$ cat src/rtl/encoder_83_seq.sv
// encoder_83_seq: sequential 8-to-3 priority encoder, one index per valid/ready handshake
//
// Captures an 8-bit request vector on load and then emits the index of every
// set bit, highest priority first, one per handshake.
//
// Ports:
//   clk_i    clock, rising edge
//   rst_n_i  synchronous active-low reset
//   en_i     enable code, active only when 3'b100
//   load_i   capture request for data_i (IDLE only)
//   data_i   request vector
//   ready_i  consumer accepts data_o
//   data_o   current priority index
//   valid_o  data_o valid
//   busy_o   high while emitting
//   done_o   one-cycle pulse after the last index is accepted
//   none_o   one-cycle pulse after loading an all-zero vector
module encoder_83_seq #(
    parameter bit MSB_FIRST = 1'b1
) (
    input  logic       clk_i,
    input  logic       rst_n_i,
    input  logic [2:0] en_i,
    input  logic       load_i,
    input  logic [7:0] data_i,
    input  logic       ready_i,
    output logic [2:0] data_o,
    output logic       valid_o,
    output logic       busy_o,
    output logic       done_o,
    output logic       none_o
);
    localparam logic [0:0] IDLE = 1'b0;
    localparam logic [0:0] EMIT = 1'b1;

    logic [0:0] state;
    logic [7:0] pend;
    logic [7:0] pend_nxt;
    logic       en;

    // Scan from lowest to highest priority so the last hit wins.
    function automatic logic [2:0] pick(input logic [7:0] v);
        logic [2:0] idx;
        idx = 3'd0;
        for (int i = 0; i < 8; i++) begin
            if (MSB_FIRST ? v[i] : v[7 - i])
                idx = MSB_FIRST ? 3'(i) : 3'(7 - i);
        end
        return idx;
    endfunction

    assign en       = en_i == 3'b100;
    // data_o always names the bit being offered, so it is the one to clear.
    assign pend_nxt = pend & ~(8'd1 << data_o);

    always_ff @(posedge clk_i) begin
        if (!rst_n_i) begin
            state   <= IDLE;
            pend    <= 8'h00;
            data_o  <= 3'b000;
            valid_o <= 1'b0;
            busy_o  <= 1'b0;
            done_o  <= 1'b0;
            none_o  <= 1'b0;
        end else begin
            done_o <= 1'b0;
            none_o <= 1'b0;
            if (state == IDLE) begin
                if (en && load_i) begin
                    if (data_i != 8'h00) begin
                        pend    <= data_i;
                        state   <= EMIT;
                        valid_o <= 1'b1;
                        busy_o  <= 1'b1;
                        data_o  <= pick(data_i);
                    end else begin
                        none_o <= 1'b1;
                    end
                end
            end else if (!en) begin
                pend    <= 8'h00;
                state   <= IDLE;
                valid_o <= 1'b0;
                busy_o  <= 1'b0;
                data_o  <= 3'b000;
            end else if (ready_i) begin
                pend <= pend_nxt;
                if (pend_nxt == 8'h00) begin
                    state   <= IDLE;
                    valid_o <= 1'b0;
                    busy_o  <= 1'b0;
                    data_o  <= 3'b000;
                    done_o  <= 1'b1;
                end else begin
                    data_o <= pick(pend_nxt);
                end
            end
        end
    end
endmodule

$ cat config.mk
export PLATFORM = asap7
export DESIGN_NAME = encoder_83_seq
export DESIGN_NICKNAME = d
export VERILOG_FILES = /design/src/rtl/encoder_83_seq.sv
export SDC_FILE = /design/constraint.sdc
export NUM_CORES = 1
export LEC_CHECK = 0
export BUFFER_PORTS_ARGS = -buffer_cell BUFx4_ASAP7_75t_R
export CAP_MARGIN = 10
export CORE_MARGIN = 1
export CORE_UTILIZATION = 50
export CORNER = WC
export DETAILED_ROUTE_END_ITERATION = 8
export GPL_TIMING_DRIVEN = 0
export PLACE_DENSITY = 0.77
export SYNTH_ARGS = -nofsm -noshare
export SYNTH_HDL_FRONTEND = slang
export SYNTH_SLANG_ARGS = --single-unit
$ cat constraint.sdc
# times in ps, capacitances in fF
create_clock -name clk_i -period 410 [get_ports clk_i]
set_input_delay 82 -clock clk_i [delete_from_list [all_inputs] [get_ports clk_i]]
set_output_delay 82 -clock clk_i [all_outputs]
set_load 2 [all_outputs]
==> results.json, run 1 <==
{
  "status": "complete, no violations",
  "syn_to_final_growth_pct": 27.4,
  "cts.clk_slew.worst_paths_ps": 42,
  "critPathCaptureType": "flop",
  "start_kind": "input pin",
  "multi_input_area_um2": 9.01,
  "dp.cells": 195,
  "totalPowerFinal_mw": 0.0764,
  "holdWs_ps": 55.0,
  "drive_above_1_share_pct": 41.1,
  "vdd_drop_max_mv": 2.40,
  "drt_iter0_drc": 38,
  "grt_pass1_wl_um": 566,
  "p_leak_nw": 285,
  "layout_commonest_cell": "INVx1",
  "ys.flop_type": "DFFHQNx1",
  "cp-startpoint": "data_i[6]",
  "critPathSlowestCell": "OR5x1",
  "rsz0062_at_grt": "no",
  "critPathMaxFanout": 8,
  "clock_path_buffers": 2,
  "finalWorstSetupSlack_ps": 8.74,
  "critPathTopFamily": "simple AND/OR/NAND/NOR gates",
  "crit_type": "in2reg",
  "post-route-min-period_ps": 401,
  "reg2reg_from": "data_o[0]$_SDFFE_PN0P_",
  "ys_top_cells_by_area": "DFFHQNx1 28%, AO21x1 8.5%, INVx1 6.2%, OA211x2 5.3%, AO221x1 3.8%",
  "coreArea_um2": 29.7,
  "antenna_cells": 0,
  "synth_compound_area_share_pct": 33.0,
  "yosys.area_share.simple_pct": 23.9,
  "io_pins": 22,
  "overflow": 0,
  "port_buffers": 21,
  "synth_cell_type_count": 32,
  "synth_top_area_share_pct": 28.2,
  "start_util_pct": 52.1,
  "synth_comb_area_leader": "compound AO/OA/AOI/OAI gates",
  "power_per_cell_area_nw_per_um2": 3870,
  "cap_violations": 0,
  "die_area_um2": 57.3,
  "clock_skew_ps": 5.43,
  "cts.sinks": 15,
  "cts_tree": "built",
  "root_buffer": "BUFx2",
  "routabilityCongestion": 0.487,
  "cts_made_buffers": 3,
  "grt.busiest_layer": "M2",
  "holdCritStartpoint": "ready_i",
  "nets": 179,
  "grt_usage_pct": 7.59,
  "num_vias": 1365,
  "slew_headroom_pct": 72.8,
  "synth_nets": 149,
  "place_hpwl_um": 261,
  "m4_usage_pct": 2.35,
  "synth_adder_area_share_pct": 0,
  "synth-seq-cells": 15,
  "ys_warn_count": 1,
  "clk-insertion-delay-late_ps": 65,
  "wl_per_cell_um": 1.62,
  "setup_violations": 0,
  "finalWirelength_um": 328,
  "syn_inst": 134,
  "path_buf_inv": 2,
  "htree_num_levels": 1,
  "ff_latch_area_um2": 4.37,
  "dp_worst_setup_slack_ps": -73.0,
  "route.detailed.drc": 0,
  "die_w_um": 7.57,
  "grt_use_m3_pct": 14.8,
  "drtAntennaViolNets": 0,
  "grt_max_degree": 11,
  "crit_top_cell": "OA21x2",
  "crit_path_cell_trace": "BUFx4 > OR4x1 > OR5x1 > BUFx3 > AO22x2 > OA21x2 > OA21x2 > NOR2x1",
  "use_m2_pct": 16.4,
  "instances_no_fill": 203,
  "cts_hold_buf": 0,
  "grt_pass1_vias": 1291,
  "min_path_type": "in2reg",
  "synthXorXnorAreaFrac_pct": 0,
  "timing.fmax_mhz": 2490,
  "async_flop_share_pct": 0,
  "critPathRequiredTime_ps": 454,
  "yosysTopAreaCell": "DFFHQNx1",
  "seq_area_frac_synth_pct": 28.2,
  "worst_path_largest_cell_delay_ps": 78,
  "worstPathArrival_ps": 445,
  "final_cell_mix": "22 x INVx1, 21 x BUFx4, 15 x DFFHQNx1",
  "synth_area_um2": 15.5,
  "firstDrtPassIters": 4,
  "tightest_slew_ps": 86.9,
  "fillers": 164,
  "maxSlewViolCount": 0,
  "synth.avg_cell_area_um2": 0.116,
  "final.period_utilization_pct": 97.9,
  "via_per_inst": 6.72,
  "die_h_um": 7.57,
  "rows": 20,
  "finalHoldViolCount": 0
}
-- area by class of cell --
cell class | instances | area share, %
Multi-Input combinational cell | 83 | 45.6
Inverter | 24 | 5.47
Buffer | 12 | 6.94
Sequential cell | 15 | 22.2
Timing Repair Buffer | 25 | 12.4
Tap cell | 40 | 5.91
Clock buffer | 4 | 1.48
-- cells in the mapped netlist (2+ instances only) --
cell / count
AND2x2: 3
AND2x4: 2
AND3x1: 6
AND4x1: 2
AND5x1: 2
AO21x1: 15
AO221x1: 4
AO32x1: 3
AOI21x1: 5
BUFx2: 6
BUFx6f: 4
DFFHQNx1: 15
INVx1: 22
INVx2: 2
NAND2x1: 4
NOR2x1: 6
OA211x2: 7
OA21x2: 5
OR3x1: 5
OR4x1: 4
-- state kept, by name, indices dropped and copies added, names as in the netlist --
register / count
state: 1
none_o: 1
data_o: 3
done_o: 1
busy_o: 1
pend: 8
-- worst reg2reg max path, stage delays in order, from the launching register on --
cell      delay [ps]
DFFHQNx1          88
BUFx6f            36
AND2x2            31
AO21x1            32
AO32x1            56
AND5x2            48
OR4x1             62
NAND2x2           23
-- where the power goes --
group / internal, mW / switching, mW
registers: 0.0356 / 0.000905
clock network: 0.00771 / 0.0111
logic: 0.0114 / 0.00931
total: 0.0548 / 0.0213
-- logic make-up (layout without fill, tap and decap cells) --
group | count (synthesis) | in the layout
flops | 15 | 15
simple gates | 38 | 38
compound gates | 45 | 45
buf+inv | 36 | 65
-- timing repair --
action                     CTS  global route
resized for setup            4             2
pin swaps                    0             4
setup buffers                2             2
setup endpoints to repair    1             5
-- final timing paths --
path | endpoint | depth (start not counted) | slack [ps]
max | pend[4]$_SDFFE_PN0P_ | 8 | 9
min | done_o$_SDFF_PN0_ | 2 | 55
max reg2reg | busy_o$_SDFFE_PN0P_ | 7 | 13
min reg2reg | busy_o$_SDFFE_PN0P_ | 2 | 105
-- routing by layer --
layer  routed length, um  up-vias  share of wire (%)
M1                     -      531                  -
M2                   111      686                 34
M3                   156      123                 48
M4                    41       25                 13
M5                    18        0                5.5
M6                     0        0                  0
M7                     0        -                  0
-- per-stage QoR --
step | utilization, % | instance area, um2 | setup TNS [ps]
global placement | 63.2 | 18.8 | -589
CTS | 65.2 | 19.4 | 0
finish | 66.4 | 19.7 | 0
detailed placement | 63.2 | 18.8 | -605
global route | 66.4 | 19.7 | 0
floorplan | - | 15.5 | -25.6
Power figures use the tool's default switching activity.
==> run 2, diff against run 1 <==
--- a/config.mk
+++ b/config.mk
@@ -12,7 +12,7 @@
 export CORNER = WC
 export DETAILED_ROUTE_END_ITERATION = 8
 export GPL_TIMING_DRIVEN = 0
-export PLACE_DENSITY = 0.77
+export PLACE_DENSITY = 0.8
 export SYNTH_ARGS = -nofsm -noshare
 export SYNTH_HDL_FRONTEND = slang
 export SYNTH_SLANG_ARGS = --single-unit
==> run 2 against run 1 <==
Final cell count unchanged. Count of clock-buffer cells in the layout unchanged. Largest power group unchanged. Clock skew increased by 0.45 ps. Non-clock buffer count unchanged. First-iteration DRC count increased by 130%. Maximum frequency decreased by 1.5%. Critical path type unchanged. Die area unchanged.
==> results.json, run 2 (synthesized netlist as in run 1, its figures left out) <==
{
  "place_area_um2": 18.8,
  "vdd_drop_max_mv": 2.48,
  "via_per_inst": 6.66,
  "cts_made_buffers": 3,
  "route.detailed.drc": 0,
  "wl_m3_um": 158,
  "num_vias": 1351,
  "grt_usage_pct": 7.18,
  "m2_length_um": 116,
  "die_area_um2": 57.3,
  "critPathCaptureType": "flop",
  "critPathRequiredTime_ps": 459,
  "fillers": 154,
  "io_pins": 22,
  "path_buf_inv": 3,
  "drtAntennaViolNets": 0,
  "finalWirelength_um": 335,
  "maxSlewViolCount": 0,
  "rsz0062_at_grt": "no",
  "post-route-min-period_ps": 408,
  "crit_path_cell_trace": "BUFx4 > OR4x1 > OR5x1 > AOI22x1 > BUFx6f > AO221x1 > OA211x2 > BUFx6f",
  "antenna_cells": 0,
  "layout_commonest_cell": "INVx1",
  "worstPathArrival_ps": 457,
  "grt_pass1_vias": 1219,
  "instances_no_fill": 203,
  "cts.clk_slew.worst_paths_ps": 40,
  "largest_reg_flops": 8,
  "cts_tree": "built",
  "firstDrtPassIters": 4,
  "min_path_type": "in2reg",
  "dp.cells": 195,
  "critPathSlowestCell": "OR5x1",
  "grt_pass1_wl_um": 532,
  "rows": 20,
  "wl_m4_um": 41,
  "drive_above_1_share_pct": 41.1,
  "final.period_utilization_pct": 99.4,
  "timing.fmax_mhz": 2450,
  "htree_num_levels": 1,
  "finalHoldViolCount": 0,
  "drt_iter0_drc": 87,
  "place_hpwl_um": 244,
  "wl_per_cell_um": 1.65,
  "crit_type": "in2reg",
  "syn_to_final_growth_pct": 27.6,
  "grt_max_degree": 11,
  "start_util_pct": 52.1,
  "critPathMaxFanout": 10,
  "slew_headroom_pct": 72.5,
  "tightest_slew_ps": 87.9,
  "coreArea_um2": 29.7,
  "port_buffers": 21,
  "routabilityCongestion": 0.484,
  "start_kind": "input pin",
  "design_area_um2": 19.8,
  "die_h_um": 7.57,
  "top_register": "pend",
  "power_per_cell_area_nw_per_um2": 3870,
  "crit_top_cell": "BUFx6f",
  "clk-insertion-delay-late_ps": 65,
  "overflow": 0,
  "p_leak_nw": 284,
  "final_cell_mix": "22 x INVx1, 21 x BUFx4, 15 x AO21x1, 15 x DFFHQNx1, 12 x BUFx2",
  "clock_path_buffers": 2,
  "clock_skew_ps": 5.88,
  "reg_top3": "pend: 8 flops, data_o: 3 flops",
  "nets": 179,
  "die_w_um": 7.57,
  "status": "complete, no violations",
  "cts.sinks": 15,
  "tns_ps": 0,
  "critPathTopFamily": "simple AND/OR/NAND/NOR gates",
  "root_buffer": "BUFx2",
  "cap_violations": 0,
  "worst_path_largest_cell_delay_ps": 82,
  "setup_violations": 0
}
run 2: final timing paths:
path                          startpoint                    to  slack, ps  cells after the start
hold / removal                   ready_i     done_o$_SDFF_PN0_         55                      2
setup / recovery               data_i[6]  pend[1]$_SDFFE_PN0P_          2                      8
hold reg to reg      busy_o$_SDFFE_PN0P_   busy_o$_SDFFE_PN0P_        102                      2
setup reg to reg  data_o[0]$_SDFFE_PN0P_   busy_o$_SDFFE_PN0P_         13                      7
run 2: final cells by class:
class	instances	area, um2	area share [%]
inverter	24	1.08	5.46
buffer	12	1.37	6.93
clock buffer	4	0.292	1.47
timing repair buffer	25	2.43	12.3
tap	40	1.17	5.90
sequential	15	4.37	22.1
multi-input combinational	83	9.05	45.8
run 2: worst reg2reg max path, stage by stage (launching register included):
cell	delay, ps
DFFHQNx1	86
BUFx6f	36
AND2x2	32
AO21x1	33
AO32x1	52
AND5x2	56
OR4x1	62
NAND2x2	22
run 2: stage by stage:
| stage | worst slack, ps | util [%] | power [mW] | hold WS [ps] |
|---|---|---|---|---|
| global placement | -72.2 | 63.2 | 0.0575 | 99.2 |
| finish | 2.42 | 66.5 | 0.0765 | 55.3 |
| detailed placement | -73.0 | 63.2 | 0.0576 | 101 |
| CTS | 0.962 | 64.7 | 0.0756 | 54.0 |
| floorplan | -11.2 | - | 0.0515 | 85.3 |
| global route | 1.33 | 66.5 | 0.0789 | 51.1 |
run 2: power breakdown:
part           switching, mW  leakage, nW  internal, mW
logic                0.00961          242        0.0115
clock network         0.0109         3.77       0.00771
registers           0.000882         38.8        0.0356
run 2: repair_timing:
action                     in CTS  in global routing
hold buffers                    0                  0
hold endpoints to repair        0                  0
setup endpoints to repair       2                  4
gates resized for setup         3                  3
setup buffers                   0                  4
pin swaps                       0                  3
run 2: layer usage:
| layer | GRT usage, % | share of wire [%] |
|---|---|---|
| M6 | 0 | 0 |
| M5 | 3.13 | 5.4 |
| M2 | 15.1 | 35 |
| M3 | 13.8 | 47 |
| M7 | 0 | 0 |
| M4 | 3.28 | 12 |
==> run 3, diff against run 2 <==
--- a/config.mk
+++ b/config.mk
@@ -7,7 +7,7 @@
 export LEC_CHECK = 0
 export BUFFER_PORTS_ARGS = -buffer_cell BUFx4_ASAP7_75t_R
 export CAP_MARGIN = 10
-export CORE_MARGIN = 1
+export CORE_MARGIN = 2
 export CORE_UTILIZATION = 50
 export CORNER = WC
 export DETAILED_ROUTE_END_ITERATION = 8
==> run 3 against run 2 <==
Register-to-register slack got worse by 9 ps. Final cell count did not move. Clock power down 2%. Power is 1.2% lower. Routed wire length grew 3.9%. Maximum frequency up 0.33%. First-iteration DRC count is 40% lower. Non-clock buffer count did not move. Critical endpoint unchanged. Largest power group unchanged.
==> results.json, run 3 (synthesized netlist as in run 1, its figures left out) <==
{
  "status": "complete, no violations",
  "grt_usage_pct": 4.81,
  "finalWirelength_um": 348,
  "via_per_inst": 6.67,
  "ff_latch_area_um2": 4.37,
  "pwr-share-seq_pct": 48.4,
  "rr_worst_depth": 7,
  "rows": 20,
  "min_delay_path_depth": 2,
  "io_pins": 22,
  "switchingPower_mw": 0.0207,
  "top_register": "pend",
  "drt_iter0_drc": 52,
  "min_to": "done_o$_SDFF_PN0_",
  "reg_top3": "pend: 8 flops, data_o: 3 flops",
  "worstPathArrival_ps": 453,
  "htree_num_levels": 1,
  "largest_reg_flops": 8,
  "holdWs_ps": 56.4,
  "grt_max_degree": 11,
  "clkPwrFrac_pct": 24.0,
  "critPathCaptureType": "flop",
  "start_kind": "input pin",
  "grt_pass1_wl_um": 570,
  "drtAntennaViolNets": 0,
  "critPathRequiredTime_ps": 457,
  "routabilityCongestion": 0.501,
  "drive_above_1_share_pct": 39.9,
  "multi_input_area_um2": 8.82,
  "dp_worst_setup_slack_ps": -72.7,
  "min_path_type": "in2reg",
  "p_leak_nw": 285,
  "clock_skew_ps": 4.80,
  "cap_violations": 0,
  "final.period_utilization_pct": 99.1,
  "cp-startpoint": "data_i[7]",
  "grt_pass1_vias": 1266,
  "slew_headroom_pct": 73.3,
  "reg2reg_from": "data_o[0]$_SDFFE_PN0P_",
  "timing.fmax_mhz": 2460,
  "start_util_pct": 52.1,
  "finalHoldViolCount": 0,
  "critPathMaxFanout": 10,
  "vdd_drop_max_mv": 3.31,
  "holdCritStartpoint": "ready_i",
  "reg2reg_to": "busy_o$_SDFFE_PN0P_",
  "fillers": 181,
  "syn_to_final_growth_pct": 26.5,
  "wl_per_cell_um": 1.71,
  "cts.sinks": 15,
  "root_buffer": "BUFx2",
  "overflow": 0,
  "place_area_um2": 18.8,
  "layout_commonest_cell": "INVx1",
  "antenna_cells": 0,
  "route.detailed.drc": 0,
  "totalPowerFinal_mw": 0.0756,
  "cts.clk_slew.worst_paths_ps": 40,
  "die_w_um": 9.57,
  "crit_type": "in2reg",
  "die_h_um": 9.57,
  "tns_ps": 0,
  "nets": 179,
  "tightest_slew_ps": 85.5,
  "num_vias": 1354,
  "dp.cells": 195,
  "cts_tree": "built",
  "firstDrtPassIters": 3,
  "clk-insertion-delay-late_ps": 63,
  "swShare_pct": 27.3,
  "final_cell_mix": "22 x INVx1, 21 x BUFx4, 15 x AO21x1, 15 x DFFHQNx1, 11 x BUFx2",
  "design_area_um2": 19.6,
  "finalWorstSetupSlack_ps": 3.78,
  "instances_no_fill": 203,
  "clock_path_buffers": 2,
  "place_hpwl_um": 270,
  "power.internal_mw": 0.0547,
  "cts_made_buffers": 3,
  "maxSlewViolCount": 0,
  "rrSetupSlack_ps": 4,
  "fin_util_pct": 65.9,
  "port_buffers": 21,
  "rsz0062_at_grt": "yes",
  "post-route-min-period_ps": 406,
  "power_per_cell_area_nw_per_um2": 3860,
  "combPwrFrac_pct": 27.6,
  "coreArea_um2": 29.7,
  "die_area_um2": 91.5,
  "setup_violations": 0
}
==> run 3: changes by cell type in the layout (fill, tap and decap cells not counted) <==
cell,before,now
AND5x1,1,2
NOR2x1,5,6
NOR2x2,1,0
AND5x2,1,0
BUFx6f,6,7
BUFx2,12,11
==> run 3: power by group through the flow <==
stage | sequential [mW] | combinational [mW] | clock [mW]
6_report | 0.0366 | 0.0209 | 0.0182
5_1_grt | 0.0367 | 0.0217 | 0.0198
4_1_cts | 0.0366 | 0.0203 | 0.0185
3_5_place_dp | 0.0379 | 0.0198 | 0
3_3_place_gp | 0.0379 | 0.0196 | 0
2_1_floorplan | 0.0378 | 0.0137 | 0
==> run 3: timing repair <==
| action | CTS | global route |
|---|---|---|
| pin swaps | 0 | 1 |
| hold buffers | 0 | 0 |
| gates resized for setup | 3 | 1 |
| setup endpoints to repair | 1 | 5 |
| setup buffers | 2 | 2 |
==> run 3: critical path, cell delays in order <==
cell     delay [ps]
BUFx4            37
OR4x1            67
OR5x1            81
AOI22x1          43
BUFx6f           43
AO221x1          31
OA211x2          41
BUFx6f           23
==> run 3: worst max path at each step <==
stage | endpoint | depth (start not counted)
after floorplan | pend[1]$_SDFFE_PN0P_ | 7
after global placement | pend[1]$_SDFFE_PN0P_ | 8
after detailed placement | pend[1]$_SDFFE_PN0P_ | 8
after CTS | busy_o$_SDFFE_PN0P_ | 7
after global routing | busy_o$_SDFFE_PN0P_ | 7
final | pend[1]$_SDFFE_PN0P_ | 8
==> run 3: layout make-up <==
class,count,area share (%)
well taps,40,5.95
repair buffers,25,12.8
inverters,24,5.50
multi-input cells,83,45.0
flip-flops and latches,15,22.3
plain buffers,12,6.99
clock buffers,4,1.49
==> run 3: routing by layer <==
| layer | global-route usage, % | routed length [um] |
|---|---|---|
| M2 | 10.1 | 122 |
| M3 | 9.20 | 168 |
| M4 | 2.49 | 39 |
| M5 | 1.65 | 17 |
| M6 | 0 | 0 |
| M7 | 0 | 0 |
